--- src/rtl/keypad_pkg.sv ---
// Shared key codes, scan FSM encoding and buffer sizing for the keypad entry controller.
package keypad_pkg;

    localparam logic [3:0] KEY_BKSP = 4'hC;
    localparam logic [3:0] KEY_CLR  = 4'hE;
    localparam logic [3:0] KEY_ENT  = 4'hF;

    localparam int MAX_DIGITS = 8;

    typedef enum logic [1:0] {
        SCAN,
        DEBOUNCE,
        APPLY,
        RELEASE
    } scan_state_t;

    // Lowest-numbered active-low column wins when several are pressed together.
    function automatic logic [1:0] lowest_low_col(input logic [3:0] pat);
        logic [1:0] idx;
        idx = 2'd3;
        if (!pat[2]) idx = 2'd2;
        if (!pat[1]) idx = 2'd1;
        if (!pat[0]) idx = 2'd0;
        return idx;
    endfunction

endpackage

--- src/rtl/keypad_scanner.sv ---
// Row scanning, column synchronisation and press/release debounce for a 4x4 keypad.
module keypad_scanner
    import keypad_pkg::*;
#(
    parameter int SCAN_DIV   = 50000,
    parameter int DEB_CYCLES = 1000000
) (
    input  logic       clk,
    input  logic       rstn,
    input  logic [3:0] col_n,
    output logic [3:0] row_n,
    output logic       key_pulse,
    output logic [3:0] key_code
);

    localparam int SW = $clog2(SCAN_DIV);
    localparam int DW = $clog2(DEB_CYCLES);
    localparam logic [SW-1:0] SCAN_LAST = SW'(SCAN_DIV - 1);
    localparam logic [DW-1:0] DEB_LAST  = DW'(DEB_CYCLES - 1);

    scan_state_t   state_q, state_d;
    logic [3:0]    col_s1_q, col_s1_d;
    logic [3:0]    col_s2_q, col_s2_d;
    logic [1:0]    row_idx_q, row_idx_d;
    logic [SW-1:0] scan_cnt_q, scan_cnt_d;
    logic [DW-1:0] deb_cnt_q, deb_cnt_d;
    logic [3:0]    pat_q, pat_d;
    logic          key_pulse_q, key_pulse_d;
    logic [3:0]    key_code_q, key_code_d;

    always_comb begin
        state_d     = state_q;
        col_s1_d    = col_n;
        col_s2_d    = col_s1_q;
        row_idx_d   = row_idx_q;
        scan_cnt_d  = scan_cnt_q;
        deb_cnt_d   = deb_cnt_q;
        pat_d       = pat_q;
        key_pulse_d = 1'b0;
        key_code_d  = key_code_q;

        unique case (state_q)
            SCAN: begin
                if (col_s2_q != 4'hF) begin
                    pat_d      = col_s2_q;
                    deb_cnt_d  = '0;
                    scan_cnt_d = '0;
                    state_d    = DEBOUNCE;
                end else if (scan_cnt_q == SCAN_LAST) begin
                    scan_cnt_d = '0;
                    row_idx_d  = row_idx_q + 2'd1;
                end else begin
                    scan_cnt_d = scan_cnt_q + SW'(1);
                end
            end
            DEBOUNCE: begin
                // A bounce drops back to scanning on the same row rather than skipping it.
                if (col_s2_q != pat_q) begin
                    state_d = SCAN;
                end else if (deb_cnt_q == DEB_LAST) begin
                    state_d     = APPLY;
                    key_pulse_d = 1'b1;
                    key_code_d  = {row_idx_q, lowest_low_col(pat_q)};
                end else begin
                    deb_cnt_d = deb_cnt_q + DW'(1);
                end
            end
            APPLY: begin
                deb_cnt_d = '0;
                state_d   = RELEASE;
            end
            RELEASE: begin
                if (col_s2_q != 4'hF) begin
                    deb_cnt_d = '0;
                end else if (deb_cnt_q == DEB_LAST) begin
                    deb_cnt_d  = '0;
                    scan_cnt_d = '0;
                    row_idx_d  = row_idx_q + 2'd1;
                    state_d    = SCAN;
                end else begin
                    deb_cnt_d = deb_cnt_q + DW'(1);
                end
            end
            default: state_d = SCAN;
        endcase
    end

    always_ff @(posedge clk) begin
        if (!rstn) begin
            state_q     <= SCAN;
            col_s1_q    <= 4'hF;
            col_s2_q    <= 4'hF;
            row_idx_q   <= 2'd0;
            scan_cnt_q  <= '0;
            deb_cnt_q   <= '0;
            pat_q       <= 4'hF;
            key_pulse_q <= 1'b0;
            key_code_q  <= 4'h0;
        end else begin
            state_q     <= state_d;
            col_s1_q    <= col_s1_d;
            col_s2_q    <= col_s2_d;
            row_idx_q   <= row_idx_d;
            scan_cnt_q  <= scan_cnt_d;
            deb_cnt_q   <= deb_cnt_d;
            pat_q       <= pat_d;
            key_pulse_q <= key_pulse_d;
            key_code_q  <= key_code_d;
        end
    end

    assign row_n     = ~(4'b0001 << row_idx_q);
    assign key_pulse = key_pulse_q;
    assign key_code  = key_code_q;

endmodule

--- src/rtl/keypad_entry_ctrl.sv ---
// Keypad front end: turns debounced key events into a hex entry buffer and a valid/ready commit.
module keypad_entry_ctrl
    import keypad_pkg::*;
#(
    parameter int SCAN_DIV   = 50000,
    parameter int DEB_CYCLES = 1000000
) (
    input  logic        clk,
    input  logic        rstn,
    input  logic [3:0]  col_n,
    output logic [3:0]  row_n,
    output logic [31:0] live_data,
    output logic [3:0]  digit_cnt,
    output logic        key_pulse,
    output logic [3:0]  key_code,
    output logic [31:0] commit_data,
    output logic        commit_valid,
    input  logic        commit_ready
);

    logic [31:0] live_q, live_d;
    logic [3:0]  cnt_q, cnt_d;
    logic [31:0] cdata_q, cdata_d;
    logic        cvalid_q, cvalid_d;

    keypad_scanner #(
        .SCAN_DIV   (SCAN_DIV),
        .DEB_CYCLES (DEB_CYCLES)
    ) u_scanner (
        .clk       (clk),
        .rstn      (rstn),
        .col_n     (col_n),
        .row_n     (row_n),
        .key_pulse (key_pulse),
        .key_code  (key_code)
    );

    always_comb begin
        live_d   = live_q;
        cnt_d    = cnt_q;
        cdata_d  = cdata_q;
        cvalid_d = cvalid_q;

        if (cvalid_q && commit_ready) cvalid_d = 1'b0;

        if (key_pulse) begin
            unique case (key_code)
                KEY_BKSP: begin
                    live_d = live_q >> 4;
                    if (cnt_q != 4'd0) cnt_d = cnt_q - 4'd1;
                end
                KEY_CLR: begin
                    live_d = '0;
                    cnt_d  = 4'd0;
                end
                KEY_ENT: begin
                    // A transfer on this same edge frees the slot for the new word.
                    if (!cvalid_q || commit_ready) begin
                        cdata_d  = live_q;
                        cvalid_d = 1'b1;
                        live_d   = '0;
                        cnt_d    = 4'd0;
                    end
                end
                default: begin
                    if (cnt_q < 4'(MAX_DIGITS)) begin
                        live_d = {live_q[27:0], key_code};
                        cnt_d  = cnt_q + 4'd1;
                    end
                end
            endcase
        end
    end

    always_ff @(posedge clk) begin
        if (!rstn) begin
            live_q   <= '0;
            cnt_q    <= 4'd0;
            cdata_q  <= '0;
            cvalid_q <= 1'b0;
        end else begin
            live_q   <= live_d;
            cnt_q    <= cnt_d;
            cdata_q  <= cdata_d;
            cvalid_q <= cvalid_d;
        end
    end

    assign live_data    = live_q;
    assign digit_cnt    = cnt_q;
    assign commit_data  = cdata_q;
    assign commit_valid = cvalid_q;

endmodule

--- config.mk ---
export PLATFORM = asap7
export DESIGN_NAME = keypad_entry_ctrl
export DESIGN_NICKNAME = d
export VERILOG_FILES = /design/src/rtl/keypad_pkg.sv /design/src/rtl/keypad_scanner.sv /design/src/rtl/keypad_entry_ctrl.sv
export SDC_FILE = /design/constraint.sdc
export NUM_CORES = 1
export LEC_CHECK = 0
export ABC_AREA = 1
export BUFFER_PORTS_ARGS = -buffer_cell BUFx2_ASAP7_75t_R
export CELL_PAD_IN_SITES_DETAIL_PLACEMENT = 1
export CELL_PAD_IN_SITES_GLOBAL_PLACEMENT = 1
export CORE_ASPECT_RATIO = 1.5
export CORE_MARGIN = 1.5
export CORE_UTILIZATION = 45
export CORNER = WC
export DETAILED_ROUTE_END_ITERATION = 10
export GPL_TIMING_DRIVEN = 1
export PLACE_DENSITY = 0.85
export REMOVE_ABC_BUFFERS = 1
export SLEW_MARGIN = 30
export SYNTH_ARGS = -nofsm -noshare
export SYNTH_HDL_FRONTEND = slang
export SYNTH_SLANG_ARGS = --single-unit
--- constraint.sdc ---
# times in ps, capacitances in fF
create_clock -name clk -period 1020 [get_ports clk]
set_clock_uncertainty 10 [all_clocks]
set_input_delay 102 -clock clk [delete_from_list [all_inputs] [get_ports clk]]
set_output_delay 102 -clock clk [all_outputs]
set_load 3 [all_outputs]
--- asap7_excerpts/config.mk ---
# Excerpt of asap7/config.mk
# The design's config.mk overrides what is set with ?=.
export DONT_USE_CELLS          = *x1p*_ASAP7* *xp*_ASAP7*
export DONT_USE_CELLS          += SDF* ICG*
export PLACE_DENSITY ?= 0.60
export MIN_ROUTING_LAYER       ?= M2
export MIN_CLK_ROUTING_LAYER   ?= M4
export MAX_ROUTING_LAYER       ?= M7
--- asap7_excerpts/tech.lef ---
# Excerpt of asap7/lef/asap7_tech_1x_201209.lef
LAYER M1
  TYPE ROUTING ;
  DIRECTION VERTICAL ;
  PITCH 0.036 ;
  WIDTH 0.018 ;
END M1
LAYER M2
  TYPE ROUTING ;
  DIRECTION HORIZONTAL ;
  WIDTH 0.018 ;
  PITCH 0.045 0.036 ;
END M2
LAYER M3
  TYPE ROUTING ;
  DIRECTION VERTICAL ;
  PITCH 0.036 ;
  WIDTH 0.018 ;
END M3
LAYER M4
  TYPE ROUTING ;
  DIRECTION HORIZONTAL ;
  PITCH 0.048 ;
  WIDTH 0.024 ;
END M4
LAYER M5
  TYPE ROUTING ;
  DIRECTION VERTICAL ;
  PITCH 0.048 ;
  WIDTH 0.024 ;
END M5
LAYER M6
  TYPE ROUTING ;
  DIRECTION HORIZONTAL ;
  PITCH 0.064 ;
  WIDTH 0.032 ;
END M6
LAYER M7
  TYPE ROUTING ;
  DIRECTION VERTICAL ;
  PITCH 0.064 ;
  WIDTH 0.032 ;
  TYPE ROUTING ;
  DIRECTION VERTICAL ;
END M7
# Excerpt of asap7/lef/asap7sc7p5t_28_R_1x_220121a.lef
SITE asap7sc7p5t
  CLASS CORE ;
  SIZE 0.054 BY 0.270 ;
END asap7sc7p5t
--- asap7_excerpts/setRC.tcl ---
# Excerpt of asap7/setRC.tcl
# Resistance in kohm and capacitance in fF, per um of wire. Final timing uses extracted values instead.
set_layer_rc -layer M2 -resistance 4.62311E-02 -capacitance 1.84542E-01
set_layer_rc -layer M3 -resistance 3.63251E-02 -capacitance 1.53955E-01
set_layer_rc -layer M4 -resistance 2.03083E-02 -capacitance 1.89434E-01
set_layer_rc -layer M5 -resistance 1.93005E-02 -capacitance 1.71593E-01
set_layer_rc -layer M6 -resistance 1.18619E-02 -capacitance 1.76146E-01
set_layer_rc -layer M7 -resistance 1.25311E-02 -capacitance 1.47030E-01
set_wire_rc -signal -resistance 3.23151E-02 -capacitance 1.73323E-01
set_wire_rc -clock -resistance 5.13971E-02 -capacitance 1.44549E-01
--- asap7_excerpts/cells.lib ---
/* Parts of the Liberty data used for synthesis and timing (excerpt, values as in the source). It
   holds, for a selection of cell families, the type with the most total area after synthesis of the
   first run. It also covers part of the worst setup path after synthesis of the first run. Some of
   that path's arcs have their delay table, with only the index points near the path's slews and
   loads. Further tables are examples, with their first few index points only. Units and nominal
   conditions, the same in each file, are given once. Other cells, attributes and tables are
   omitted. */
/* asap7/lib/NLDM/asap7sc7p5t_AO_RVT_SS_nldm_211120.lib.gz */
library (asap7sc7p5t_AO_RVT_SS_nldm_211120) {
  delay_model : table_lookup;
  capacitive_load_unit (1,ff);
  leakage_power_unit : "1pW";
  time_unit : "1ps";
  voltage_unit : "1V";
  nom_temperature : 100;
  nom_voltage : 0.63;
  operating_conditions (PVT_0P63V_100C) {
    process : 1;
    temperature : 100;
    voltage : 0.63;
  }
  lu_table_template (delay_template_7x7_x1) {
    variable_1 : input_net_transition;
    variable_2 : total_output_net_capacitance;
  }
  cell (AOI21x1_ASAP7_75t_R) {
    area : 0.11664;
    leakage_power () {
      value : 1808.77;
    }
    pin (Y) {
      direction : output;
      function : "(!A1 * !B) + (!A2 * !B)";
      timing () {
        related_pin : "A1";
        timing_sense : negative_unate;
        timing_type : combinational;
        cell_rise (delay_template_7x7_x1) {
          index_1 ("20, 40, 80");
          index_2 ("0.36, 0.72");
          values ( \
            "15.4834, 18.0804", \
            "18.338, 21.5428", \
            "22.2582, 26.2221" \
          );
        }
      }
    }
    pin (A1) {
      direction : input;
      capacitance : 1.02945;
    }
    pin (A2) {
      direction : input;
      capacitance : 0.885352;
    }
    pin (B) {
      direction : input;
      capacitance : 1.06635;
    }
  }
}
/* asap7/lib/NLDM/asap7sc7p5t_INVBUF_RVT_SS_nldm_220122.lib.gz */
library (asap7sc7p5t_INVBUF_RVT_SS_nldm_211120) {
  lu_table_template (delay_template_7x7_x1) {
    variable_1 : input_net_transition;
    variable_2 : total_output_net_capacitance;
  }
  cell (BUFx3_ASAP7_75t_R) {
    area : 0.08748;
    pin (Y) {
      direction : output;
      function : "A";
      timing () {
        related_pin : "A";
        timing_sense : positive_unate;
        timing_type : combinational;
        cell_rise (delay_template_7x7_x1) {
          index_1 ("40, 80, 160");
          index_2 ("5.76, 11.52");
          values ( \
            "44.2903, 56.9299", \
            "54.324, 67.0602", \
            "68.4197, 81.1013" \
          );
        }
      }
    }
    pin (A) {
      direction : input;
      capacitance : 0.587707;
    }
  }
}
/* asap7/lib/NLDM/asap7sc7p5t_SEQ_RVT_SS_nldm_220123.lib */
library (asap7sc7p5t_SEQ_RVT_SS_nldm_220123) {
  lu_table_template (delay_template_7x7) {
    variable_1 : input_net_transition;
    variable_2 : total_output_net_capacitance;
  }
  power_lut_template (passive_power_template_7x1) {
    variable_1 : input_transition_time;
  }
  cell (DFFHQNx1_ASAP7_75t_R) {
    area : 0.2916;
    leakage_power () {
      value : 3148.24;
    }
    pin (QN) {
      direction : output;
      function : "IQN";
      timing () {
        related_pin : "CLK";
        timing_sense : non_unate;
        timing_type : rising_edge;
        cell_rise (delay_template_7x7) {
          index_1 ("5, 10, 20");
          index_2 ("2.88, 5.76, 11.52");
          values ( \
            "89.0468, 110.158, 148.157", \
            "90.8545, 111.962, 149.964", \
            "94.5251, 115.641, 153.635" \
          );
        }
      }
    }
    pin (CLK) {
      direction : input;
      capacitance : 0.446638;
      internal_power () {
        when : "(!D * !QN)";
        fall_power (passive_power_template_7x1) {
          index_1 ("5, 10, 20");
          values ( \
            "0.451302, 0.449199, 0.445102" \
          );
        }
      }
    }
    pin (D) {
      direction : input;
      capacitance : 0.524726;
    }
    ff (IQN,IQNN) {
      clocked_on : "CLK";
      next_state : "!D";
    }
  }
}
/* asap7/lib/NLDM/asap7sc7p5t_SIMPLE_RVT_SS_nldm_211120.lib.gz */
library (asap7sc7p5t_SIMPLE_RVT_SS_nldm_211120) {
  lu_table_template (delay_template_7x7_x1) {
    variable_1 : input_net_transition;
    variable_2 : total_output_net_capacitance;
  }
  cell (NAND2x1_ASAP7_75t_R) {
    area : 0.08748;
    leakage_power () {
      value : 1019.9;
    }
    pin (Y) {
      direction : output;
      function : "(!A) + (!B)";
      timing () {
        related_pin : "B";
        timing_sense : negative_unate;
        timing_type : combinational;
        cell_fall (delay_template_7x7_x1) {
          index_1 ("40, 80, 160");
          index_2 ("0.72, 1.44");
          values ( \
            "17.6222, 22.6604", \
            "22.5577, 29.4689", \
            "28.3729, 38.0318" \
          );
        }
      }
    }
    pin (A) {
      direction : input;
      capacitance : 0.924899;
    }
    pin (B) {
      direction : input;
      capacitance : 0.924444;
    }
  }
  cell (NOR2x2_ASAP7_75t_R) {
    area : 0.1458;
    pin (Y) {
      direction : output;
      function : "(!A * !B)";
      timing () {
        related_pin : "A";
        timing_sense : negative_unate;
        timing_type : combinational;
        cell_fall (delay_template_7x7_x1) {
          index_1 ("40, 80");
          index_2 ("2.88, 5.76");
          values ( \
            "28.217, 35.8655", \
            "38.6908, 49.063" \
          );
        }
      }
      timing () {
        related_pin : "B";
        timing_sense : negative_unate;
        timing_type : combinational;
        cell_fall (delay_template_7x7_x1) {
          index_1 ("40, 80");
          index_2 ("1.44, 2.88, 5.76");
          values ( \
            "20.764, 25.9905, 34.0992", \
            "28.0662, 35.3628, 46.5631" \
          );
        }
      }
    }
    pin (A) {
      direction : input;
      capacitance : 1.81013;
    }
    pin (B) {
      direction : input;
      capacitance : 1.92722;
    }
  }
}
== Use of the excerpt's cells after synthesis of the first run ==
{| class="wikitable"
|+ Instances and area
! cell !! number !! area of all instances (sq um)
|-
| DFFHQNx1 || 126 || 36.742
|-
| NAND2x1 || 107 || 9.360
|-
| AOI21x1 || 58 || 6.765
|-
| BUFx3 || 9 || 0.787
|-
| NOR2x2 || 3 || 0.437
|-
| other types (26) || 553 || 50.607
|-
| total || 856 || 104.699
|}

== Slew, load and delay along the worst setup path after synthesis of the first run ==
No wires, ideal clock.

* Kind: flip-flop to flip-flop
* Launch clock arrival: 0.0 ps

{| class="wikitable"
|+ Arcs
! cell !! timing arc !! edge in and out !! input slew (ps) !! load capacitance (fF) !! cell delay (ps) !! arrival at the output (ps)
|-
| DFFHQNx1 || CLK -> QN || rise -> rise || 0.0 || 4.10 || 96.2 || 96.2
|-
| NOR2x2 || A -> Y || rise -> fall || 75.1 || 5.01 || 44.8 || 141.0
|-
| NAND2x2 || A -> Y || fall -> rise || 46.3 || 4.58 || 40.1 || 181.1
|-
| NOR2x2 || B -> Y || rise -> fall || 49.0 || 5.06 || 34.8 || 215.9
|-
| NAND3x2 || C -> Y || fall -> rise || 36.7 || 4.77 || 43.5 || 259.4
|-
| NOR2x2 || B -> Y || rise -> fall || 56.3 || 2.65 || 28.8 || 288.2
|-
| AOI21x1 || A2 -> Y || fall -> rise || 29.3 || 7.98 || 67.4 || 355.6
|-
| BUFx3 || A -> Y || rise -> rise || 122.3 || 8.86 || 68.6 || 424.3
|-
| NAND2x1 || B -> Y || rise -> fall || 50.2 || 1.03 || 21.2 || 445.5
|-
| AOI21x1 || A1 -> Y || fall -> rise || 23.7 || 0.52 || 17.2 || 462.7
|}

* Data arrival time: 462.7 ps
* Data required time: 980.1 ps
* Path slack: 517.4 ps

==> results.json, run 1 <==
{
  "status": "completed",
  "critPathMaxFanout": 31,
  "num_io_pins": 85,
  "die_area_um2": 335,
  "whs_path_depth": 3,
  "diodes": 0,
  "via_per_inst": 6.49,
  "grt_pass1_vias": 6824,
  "worstPathCellList": "NOR2x1, NAND2x1, AND2x2, AOI21x1, AND2x2, BUFx2, NAND2x2, INVx1, NAND2x1, AOI21x1",
  "drc": 0,
  "ys_seq_elements": 126,
  "final_cell_count_no_fill": 1048,
  "track_usage": 0.0737,
  "initial_core_util": 0.459,
  "synth_top_area_frac": 0.351,
  "power_mw": 0.271,
  "power_density_nw_per_um2": 2340,
  "hold_start": "col_n[0]",
  "ff2ff_path_depth": 10,
  "vias": 6806,
  "hold_viol": 0,
  "synthArstFlopShare": 0,
  "final_nets": 907,
  "ir_drop_mv": 0.791,
  "gr-total-overflow": 0,
  "globalplace.congestion": 0.530,
  "critPathSlowestCell": "BUFx2",
  "crit_type": "reg2reg",
  "yosysSeqAreaShare": 0.351,
  "dieHeight_um": 21.7,
  "maxCapViolations": 0,
  "wire_per_inst_um": 1.91,
  "drt_wl_total_um": 2010,
  "startpoint": "u_scanner.key_code[2]",
  "timing.rr.end": "digit_cnt[0]",
  "syn-cell-area_um2": 105,
  "synth.avg_cell_area_um2": 0.122,
  "grt_pass1_wl_um": 3270,
  "die_w_um": 15.5,
  "clk_path_buf_depth": 2,
  "drive_above_1_share": 0.344,
  "start_kind": "flip-flop",
  "crit_required_ps": 1107,
  "hpwl_um": 1500,
  "setup_viol_count_final": 0,
  "cts_tree": "done",
  "grt_start_max_net_pins": 46,
  "max_clock_freq_ghz": 1.47,
  "rsz0062_at_grt": "no",
  "ant_nets": 0,
  "ctsRootBufferMaster": "BUFx4",
  "core_area_um2": 228,
  "synth_area_leaders": "DFFHQNx1 (35%), NAND2x1 (8.9%), AOI21x1 (6.5%)",
  "p_leak_nw": 1570,
  "hp-class": "in2reg",
  "dp.cells": 1010,
  "r2r-start": "u_scanner.key_code[2]",
  "drtPass1Iterations": 4,
  "row_count": 68,
  "slew_violations": 0,
  "slew_headroom": 0.379,
  "final.setup.worst_slack_ps": 338,
  "post-route-min-period_ps": 682,
  "worst-r2r-setup-slack_ps": 338,
  "final_common_cell": "DFFHQNx1",
  "synthCells": 856,
  "cts_buffers": 17,
  "max_stage_delay_ps": 96,
  "ys.flop_type": "DFFHQNx1",
  "worst-slew-pin-transition_ps": 199,
  "drtIter0Drc": 149,
  "arrival_ps": 769,
  "htreeDepth": 4,
  "syn2layout_area_growth_pct": 10.6,
  "port_buffers": 84,
  "insertion_delay_ps": 124,
  "cts.sinks": 126,
  "fin_setup_tns_ps": 0,
  "synth_top_area_cell": "DFFHQNx1",
  "preCtsSetupSlack_ps": 342,
  "layout_common_cells": "DFFHQNx1 (126), INVx1 (123), NAND2x1 (107)",
  "synth_cell_types": 31,
  "worstHoldEndpoint": "u_scanner.col_s1_q[0]",
  "fin_crit_sh": 0.669,
  "clk_pin_slew_worst_paths_ps": 23,
  "holdWs_ps": 30.6,
  "endpoint_kind": "flip-flop",
  "synth_warnings": 1
}
==> worst max-delay path by stage <==
| stage | endpoint | cells after the start |
|---|---|---|
| floorplan | live_data[28] | 8 |
| global placement | live_data[29] | 9 |
| global route | digit_cnt[0] | 10 |
| finish | digit_cnt[0] | 10 |
| CTS | digit_cnt[0] | 10 |
| detailed placement | digit_cnt[0] | 10 |
==> final cells by class <==
cell class              count  area, um^2
multi-input cells         524        56.4
clock buffers              30        5.06
repair buffers            102        7.81
clock inverters             2       0.146
well taps                 136        3.97
inverters                 128        5.70
flip-flops and latches    126        36.7
fillers                  1561         112
==> cells in the mapped netlist (2+ instances only) <==
| library cell | count |
|---|---|
| AND2x2 | 27 |
| AND3x1 | 16 |
| AO21x1 | 19 |
| AO32x1 | 26 |
| AOI21x1 | 58 |
| BUFx2 | 68 |
| BUFx3 | 9 |
| DFFHQNx1 | 126 |
| INVx1 | 125 |
| INVx2 | 2 |
| NAND2x1 | 107 |
| NAND2x2 | 2 |
| NAND3x1 | 28 |
| NOR2x1 | 61 |
| NOR2x2 | 3 |
| NOR3x1 | 7 |
| OA211x2 | 32 |
| OA21x2 | 64 |
| OAI21x1 | 20 |
| OR2x2 | 14 |
| OR3x1 | 3 |
| XNOR2x2 | 7 |
| XOR2x2 | 24 |
==> registers in the layout, summed over array words and instances (netlist names) <==
register              cells
u_scanner.deb_cnt_q      20
digit_cnt                 4
u_scanner.key_pulse       1
commit_data              32
u_scanner.row_idx_q       2
u_scanner.col_s2_q        4
u_scanner.key_code        4
u_scanner.col_s1_q        4
u_scanner.scan_cnt_q     16
live_data                32
u_scanner.state_q         2
commit_valid              1
u_scanner.pat_q           4
==> per-stage QoR <==
step | instance area (um^2) | utilization
after floorplan | 98.8 | -
after CTS | 115 | 0.506
after global placement | 110 | 0.480
final | 116 | 0.508
after global routing | 116 | 0.508
after detailed placement | 110 | 0.483
==> power breakdown <==
group	leakage (nW)	internal [mW]	total [mW]	switching, mW
sequential	326	0.118	0.120	0.00191
combinational	1140	0.00859	0.0288	0.0190
clock	102	0.0773	0.122	0.0449
==> routing by layer <==
metal	global-route usage	vias to the layer above	wire length, um
M7	0	-	0
M6	0	0	0
M5	0.0208	0	44
M4	0.0160	55	84
M3	0.176	192	1140
M2	0.139	3737	738
M1	-	2822	-
==> worst max-delay path: cells and delay by family, from the launching register on <==
kind,cells,cell delay (ps)
flops,1,96
compound gates,2,69
simple gates,6,342
buf+inv,2,135
==> repair_timing <==
| item | in CTS | in global routing |
|---|---|---|
| setup buffers | 0 | 0 |
| endpoints found under the hold margin | 0 | 4 |
| resized for setup | 0 | 0 |
| hold buffers | 0 | 4 |
==> kinds of logic after synthesis <==
logic type	count (synthesis)	share of synthesized area
AO/OA/AOI/OAI	221	0.234
adder cells (fa/ha/maj)	1	0.00195
buffers and inverters	206	0.110
AND/OR/NAND/NOR	271	0.256
flip-flops	126	0.351
XOR/XNOR	31	0.0475
Power figures use the tool's default switching activity.
==> inputs of run 2 (changes only) <==
--- a/config.mk
+++ b/config.mk
@@ -11,11 +11,11 @@
 export CELL_PAD_IN_SITES_GLOBAL_PLACEMENT = 1
 export CORE_ASPECT_RATIO = 1.5
 export CORE_MARGIN = 1.5
-export CORE_UTILIZATION = 45
+export CORE_UTILIZATION = 42
 export CORNER = WC
 export DETAILED_ROUTE_END_ITERATION = 10
 export GPL_TIMING_DRIVEN = 1
-export PLACE_DENSITY = 0.85
+export PLACE_DENSITY = 0.84
 export REMOVE_ABC_BUFFERS = 1
 export SLEW_MARGIN = 30
 export SYNTH_ARGS = -nofsm -noshare
==> constraint.sdc (replaced) <==
# times in ps, capacitances in fF
create_clock -name clk -period 600 [get_ports clk]
set_clock_uncertainty 10 [all_clocks]
set_input_delay 60 -clock clk [delete_from_list [all_inputs] [get_ports clk]]
set_output_delay 60 -clock clk [all_outputs]
set_load 3 [all_outputs]
==> results.json, run 2 (synthesized netlist as in run 1, its figures left out) <==
{
  "worst-slew-pin-transition_ps": 193,
  "grt_pass1_wl_um": 3300,
  "ir_drop_mv": 1.43,
  "num_io_pins": 85,
  "grt_start_max_net_pins": 81,
  "slew_violations": 0,
  "cts.sinks": 126,
  "dieHeight_um": 22.3,
  "clk_pin_slew_worst_paths_ps": 22,
  "postCtsResizedCells": 0,
  "gr-total-overflow": 0,
  "syn2layout_area_growth_pct": 12.4,
  "drt_wl_total_um": 2010,
  "vias": 6872,
  "die_area_um2": 355,
  "timing.rr.end": "digit_cnt[0]",
  "track_usage": 0.0706,
  "wl_m4_um": 106,
  "fin_crit_sh": 0.915,
  "internal-power_mw": 0.365,
  "worst-r2r-setup-slack_ps": 51,
  "clk_path_buf_depth": 2,
  "final_cell_count_no_fill": 1066,
  "crit_end": "digit_cnt[0]",
  "arrival_ps": 636,
  "crit_type": "reg2reg",
  "endpoint_kind": "flip-flop",
  "cts_buffers": 17,
  "layout_common_cells": "DFFHQNx1 (126), INVx1 (124), NAND2x1 (107)",
  "ff2ff_path_depth": 10,
  "die_w_um": 15.9,
  "drive_above_1_share": 0.352,
  "power_density_nw_per_um2": 4090,
  "max_clock_freq_ghz": 1.82,
  "drtPass1Iterations": 4,
  "drtIter0Drc": 149,
  "final_nets": 920,
  "grt_pass1_vias": 6839,
  "maxCapViolations": 0,
  "wl_m2_um": 730,
  "htreeDepth": 4,
  "via_per_inst": 6.45,
  "p_leak_nw": 1610,
  "drc": 0,
  "ant_nets": 0,
  "ctsRootBufferMaster": "BUFx4",
  "cts_tree": "done",
  "row_count": 71,
  "r2r-start": "u_scanner.key_code[3]",
  "crit_required_ps": 687,
  "slew_headroom": 0.396,
  "seqPwrFrac": 0.422,
  "final_common_cell": "DFFHQNx1",
  "clock_power_share": 0.476,
  "wire_per_inst_um": 1.88,
  "wl_m3_um": 1130,
  "switching_share": 0.239,
  "start_kind": "flip-flop",
  "insertion_delay_ps": 125,
  "core_area_um2": 246,
  "critPathMaxFanout": 30,
  "initial_core_util": 0.425,
  "hpwl_um": 1490,
  "switchingPower_mw": 0.115,
  "fin_setup_tns_ps": 0,
  "dp.cells": 1022,
  "rsz0062_at_grt": "no",
  "hp-class": "in2reg",
  "startpoint": "u_scanner.key_code[3]",
  "status": "completed",
  "port_buffers": 84,
  "hold_viol": 0,
  "globalplace.congestion": 0.526,
  "diodes": 0,
  "power_frac_comb": 0.102,
  "setup_viol_count_final": 0,
  "power_mw": 0.482,
  "post-route-min-period_ps": 549
}
## run 2: metal layers
layer  share of wire  GRT usage
M5             0.023     0.0178
M7                 0          0
M6                 0          0
M4             0.053     0.0194
M2              0.36      0.139
M3              0.56      0.163
## run 2: area by class of cell
type	count	area (um^2)
Multi-Input combinational cell	524	56.4
Timing Repair Buffer	115	8.89
Clock buffer	27	5.42
Sequential cell	126	36.7
Tap cell	142	4.14
Fill cell	1634	129
Clock inverter	4	0.365
Inverter	128	5.69
## run 2: power by group through the flow
stage	registers, mW	clock network (mW)	logic (mW)
after CTS	0.203	0.232	0.0490
final	0.203	0.229	0.0489
after detailed placement	0.210	0	0.0480
after global placement	0.210	0	0.0459
after floorplan	0.209	0	0.0364
after global routing	0.203	0.239	0.0515
## run 2: through the flow
stage                      util  worst slack [ps]  cell area [um^2]  hold WS [ps]
final                     0.478              50.8               118          15.1
after global routing      0.478              15.3               118          8.30
after CTS                 0.477              41.2               117          11.3
after detailed placement  0.450              46.4               111          58.4
after global placement    0.449              55.6               111          57.7
after floorplan               -              -164              98.8          41.8
## run 2: how the worst min path moves through the flow
| stage | start | to | cells past startpoint |
|---|---|---|---|
| 2_1_floorplan | rstn | u_scanner.col_s2_q[0] | 1 |
| 3_3_place_gp | u_scanner.col_s1_q[3] | u_scanner.col_s2_q[3] | 1 |
| 3_5_place_dp | u_scanner.col_s1_q[3] | u_scanner.col_s2_q[3] | 1 |
| 4_1_cts | col_n[0] | u_scanner.col_s1_q[0] | 4 |
| 5_1_grt | col_n[0] | u_scanner.col_s1_q[0] | 4 |
| 6_report | col_n[0] | u_scanner.col_s1_q[0] | 4 |
## run 2: timing repair
item | in CTS | in global routing
hold buffers | 11 | 0
setup buffers | 0 | 0
hold endpoints to repair | 6 | 0
## run 2: worst max-delay path, stage by stage, from the launching register on
cell and delay, ps:
DFFHQNx1 95, NOR2x1 47, NAND2x1 31, AND2x2 40, AOI21x1 32, AND2x2 42
BUFx2 95, NAND2x2 50, INVx1 38, NAND2x1 20, AOI21x1 18
==> inputs of run 3 (changes only) <==
--- a/config.mk
+++ b/config.mk
@@ -16,7 +16,6 @@
 export DETAILED_ROUTE_END_ITERATION = 10
 export GPL_TIMING_DRIVEN = 1
 export PLACE_DENSITY = 0.84
-export REMOVE_ABC_BUFFERS = 1
 export SLEW_MARGIN = 30
 export SYNTH_ARGS = -nofsm -noshare
 export SYNTH_HDL_FRONTEND = slang
==> constraint.sdc (replaced) <==
# times in ps, capacitances in fF
create_clock -name clk -period 600 [get_ports clk]
set_clock_uncertainty 10 [all_clocks]
set_input_delay 90 -clock clk [delete_from_list [all_inputs] [get_ports clk]]
set_output_delay 90 -clock clk [all_outputs]
set_load 3 [all_outputs]
==> results.json, run 3 (synthesized netlist as in run 1, its figures left out) <==
{
  "arrival_ps": 619,
  "via_per_inst": 6.61,
  "drc": 0,
  "worst-r2r-setup-slack_ps": 66,
  "hpwl_um": 1600,
  "gr-total-overflow": 0,
  "crit_type": "reg2reg",
  "vias": 6998,
  "dp.cells": 1022,
  "critPathMostFrequentCell": "NOR2x2",
  "drt_wl_total_um": 2140,
  "hold_start": "col_n[3]",
  "critPathMaxFanout": 12,
  "drtIter0Drc": 172,
  "maxCapViolations": 0,
  "die_w_um": 15.9,
  "whs_path_depth": 3,
  "final_cell_count_no_fill": 1058,
  "row_count": 71,
  "insertion_delay_ps": 125,
  "status": "completed",
  "ff2ff_path_depth": 9,
  "syn2layout_area_growth_pct": 12.8,
  "fin_crit_sh": 0.890,
  "rsz0062_at_grt": "no",
  "p_leak_nw": 1620,
  "final_nets": 913,
  "ctsRootBufferMaster": "BUFx4",
  "power_mw": 0.512,
  "crit_required_ps": 685,
  "ir_drop_mv": 1.86,
  "layout_common_cells": "DFFHQNx1 (126), INVx1 (124), NAND2x1 (107)",
  "drtPass1Iterations": 4,
  "cts.sinks": 126,
  "wl_m3_um": 1230,
  "wire_per_inst_um": 2.02,
  "setup_viol_count_final": 0,
  "grt_start_max_net_pins": 58,
  "use_m4": 0.0189,
  "track_usage": 0.0747,
  "wl_m2_um": 742,
  "final_common_cell": "DFFHQNx1",
  "timing.rr.end": "u_scanner.scan_cnt_q[10]",
  "max_clock_freq_ghz": 1.87,
  "r2r-start": "u_scanner.deb_cnt_q[0]",
  "grt-busiest-layer": "M3",
  "fin_setup_tns_ps": 0,
  "drive_above_1_share": 0.346,
  "clk_path_buf_depth": 2,
  "hp-class": "in2reg",
  "power_density_nw_per_um2": 4330,
  "grtUsagem2": 0.143,
  "htreeDepth": 4,
  "slew_headroom": 0.464,
  "ant_nets": 0,
  "max_stage_delay_ps": 107,
  "endpoint_kind": "flip-flop",
  "worstHoldEndpoint": "u_scanner.col_s1_q[3]",
  "start_kind": "flip-flop",
  "postCtsResizedCells": 0,
  "cts_tree": "done",
  "hold_viol": 0,
  "die_area_um2": 355,
  "grt_pass1_wl_um": 3430,
  "grt_pass1_vias": 6917,
  "post-route-min-period_ps": 534,
  "critPathSlowestCell": "DFFHQNx1",
  "slew_violations": 0,
  "synthesis.nets": 864,
  "cts_setup_buffers": 0,
  "cts_buffers": 17,
  "wl_m4_um": 129,
  "initial_core_util": 0.425,
  "port_buffers": 84,
  "worst-slew-pin-transition_ps": 172,
  "diodes": 0,
  "clk_pin_slew_worst_paths_ps": 24,
  "grt_util_m3": 0.177,
  "num_io_pins": 85,
  "dieHeight_um": 22.3,
  "core_area_um2": 246,
  "globalplace.congestion": 0.552,
  "worstPathCellList": "NOR2x2, NAND2x2, NOR2x2, NAND3x2, NOR2x2, AOI21x1, BUFx5, NAND2x1, AOI21x1",
  "fill_cells": 1647
}
==> run 3: what timing repair did <==
item,in CTS,in global routing
hold buffers,4,0
setup endpoints to repair,0,0
hold endpoints to repair,4,0
==> run 3: stage by stage <==
stage / utilization / hold WS (ps) / setup WS [ps] / area, um^2
after detailed placement: 0.450 / 58.4 / 69.5 / 111
after global routing: 0.479 / 8.23 / 39.9 / 118
final: 0.479 / 16.7 / 65.9 / 118
after global placement: 0.449 / 58.3 / 79.9 / 111
after floorplan: - / 57.4 / 97.4 / 105
after CTS: 0.479 / 13.1 / 66.0 / 118
==> run 3: where the power goes <==
| group | total, mW | switching, mW | internal [mW] |
|---|---|---|---|
| Sequential | 0.203 | 0.00316 | 0.200 |
| Combinational | 0.0495 | 0.0328 | 0.0156 |
| Clock | 0.259 | 0.0859 | 0.173 |
==> run 3: worst max path at each step <==
stage / start / to / slack (ps) / cells after the start
final: u_scanner.deb_cnt_q[0] / u_scanner.scan_cnt_q[10] / 66 / 9
after global routing: u_scanner.deb_cnt_q[0] / u_scanner.scan_cnt_q[3] / 40 / 9
after CTS: u_scanner.deb_cnt_q[0] / u_scanner.scan_cnt_q[10] / 66 / 9
after detailed placement: u_scanner.deb_cnt_q[0] / u_scanner.scan_cnt_q[6] / 69 / 9
after global placement: u_scanner.deb_cnt_q[0] / u_scanner.scan_cnt_q[7] / 80 / 9
after floorplan: u_scanner.deb_cnt_q[0] / u_scanner.scan_cnt_q[10] / 97 / 9
==> run 3: critical path: cells and delay by family (launching register included) <==
kind,cells,cell delay (ps)
buffers and inverters,1,74
DFF,1,107
and+or+nand+nor,6,230
AOI/OAI and AO/OA,2,79
==> run 3: cell type report <==
| cell class | count | area, um^2 | share of cell area |
|---|---|---|---|
| clock buffer | 24 | 5.96 | 0.0505 |
| multi-input combinational | 524 | 56.4 | 0.478 |
| sequential | 126 | 36.7 | 0.311 |
| inverter | 128 | 5.69 | 0.0481 |
| clock inverter | 6 | 0.787 | 0.00667 |
| timing repair buffer | 108 | 8.40 | 0.0711 |
| tap | 142 | 4.14 | 0.0351 |
==> run 3: metal layers <==
layer | up-vias | part of all wire
M5 | 0 | 0.020
M7 | - | 0
M1 | 2832 | -
M6 | 0 | 0
M2 | 3871 | 0.35
M4 | 51 | 0.060
M3 | 244 | 0.57
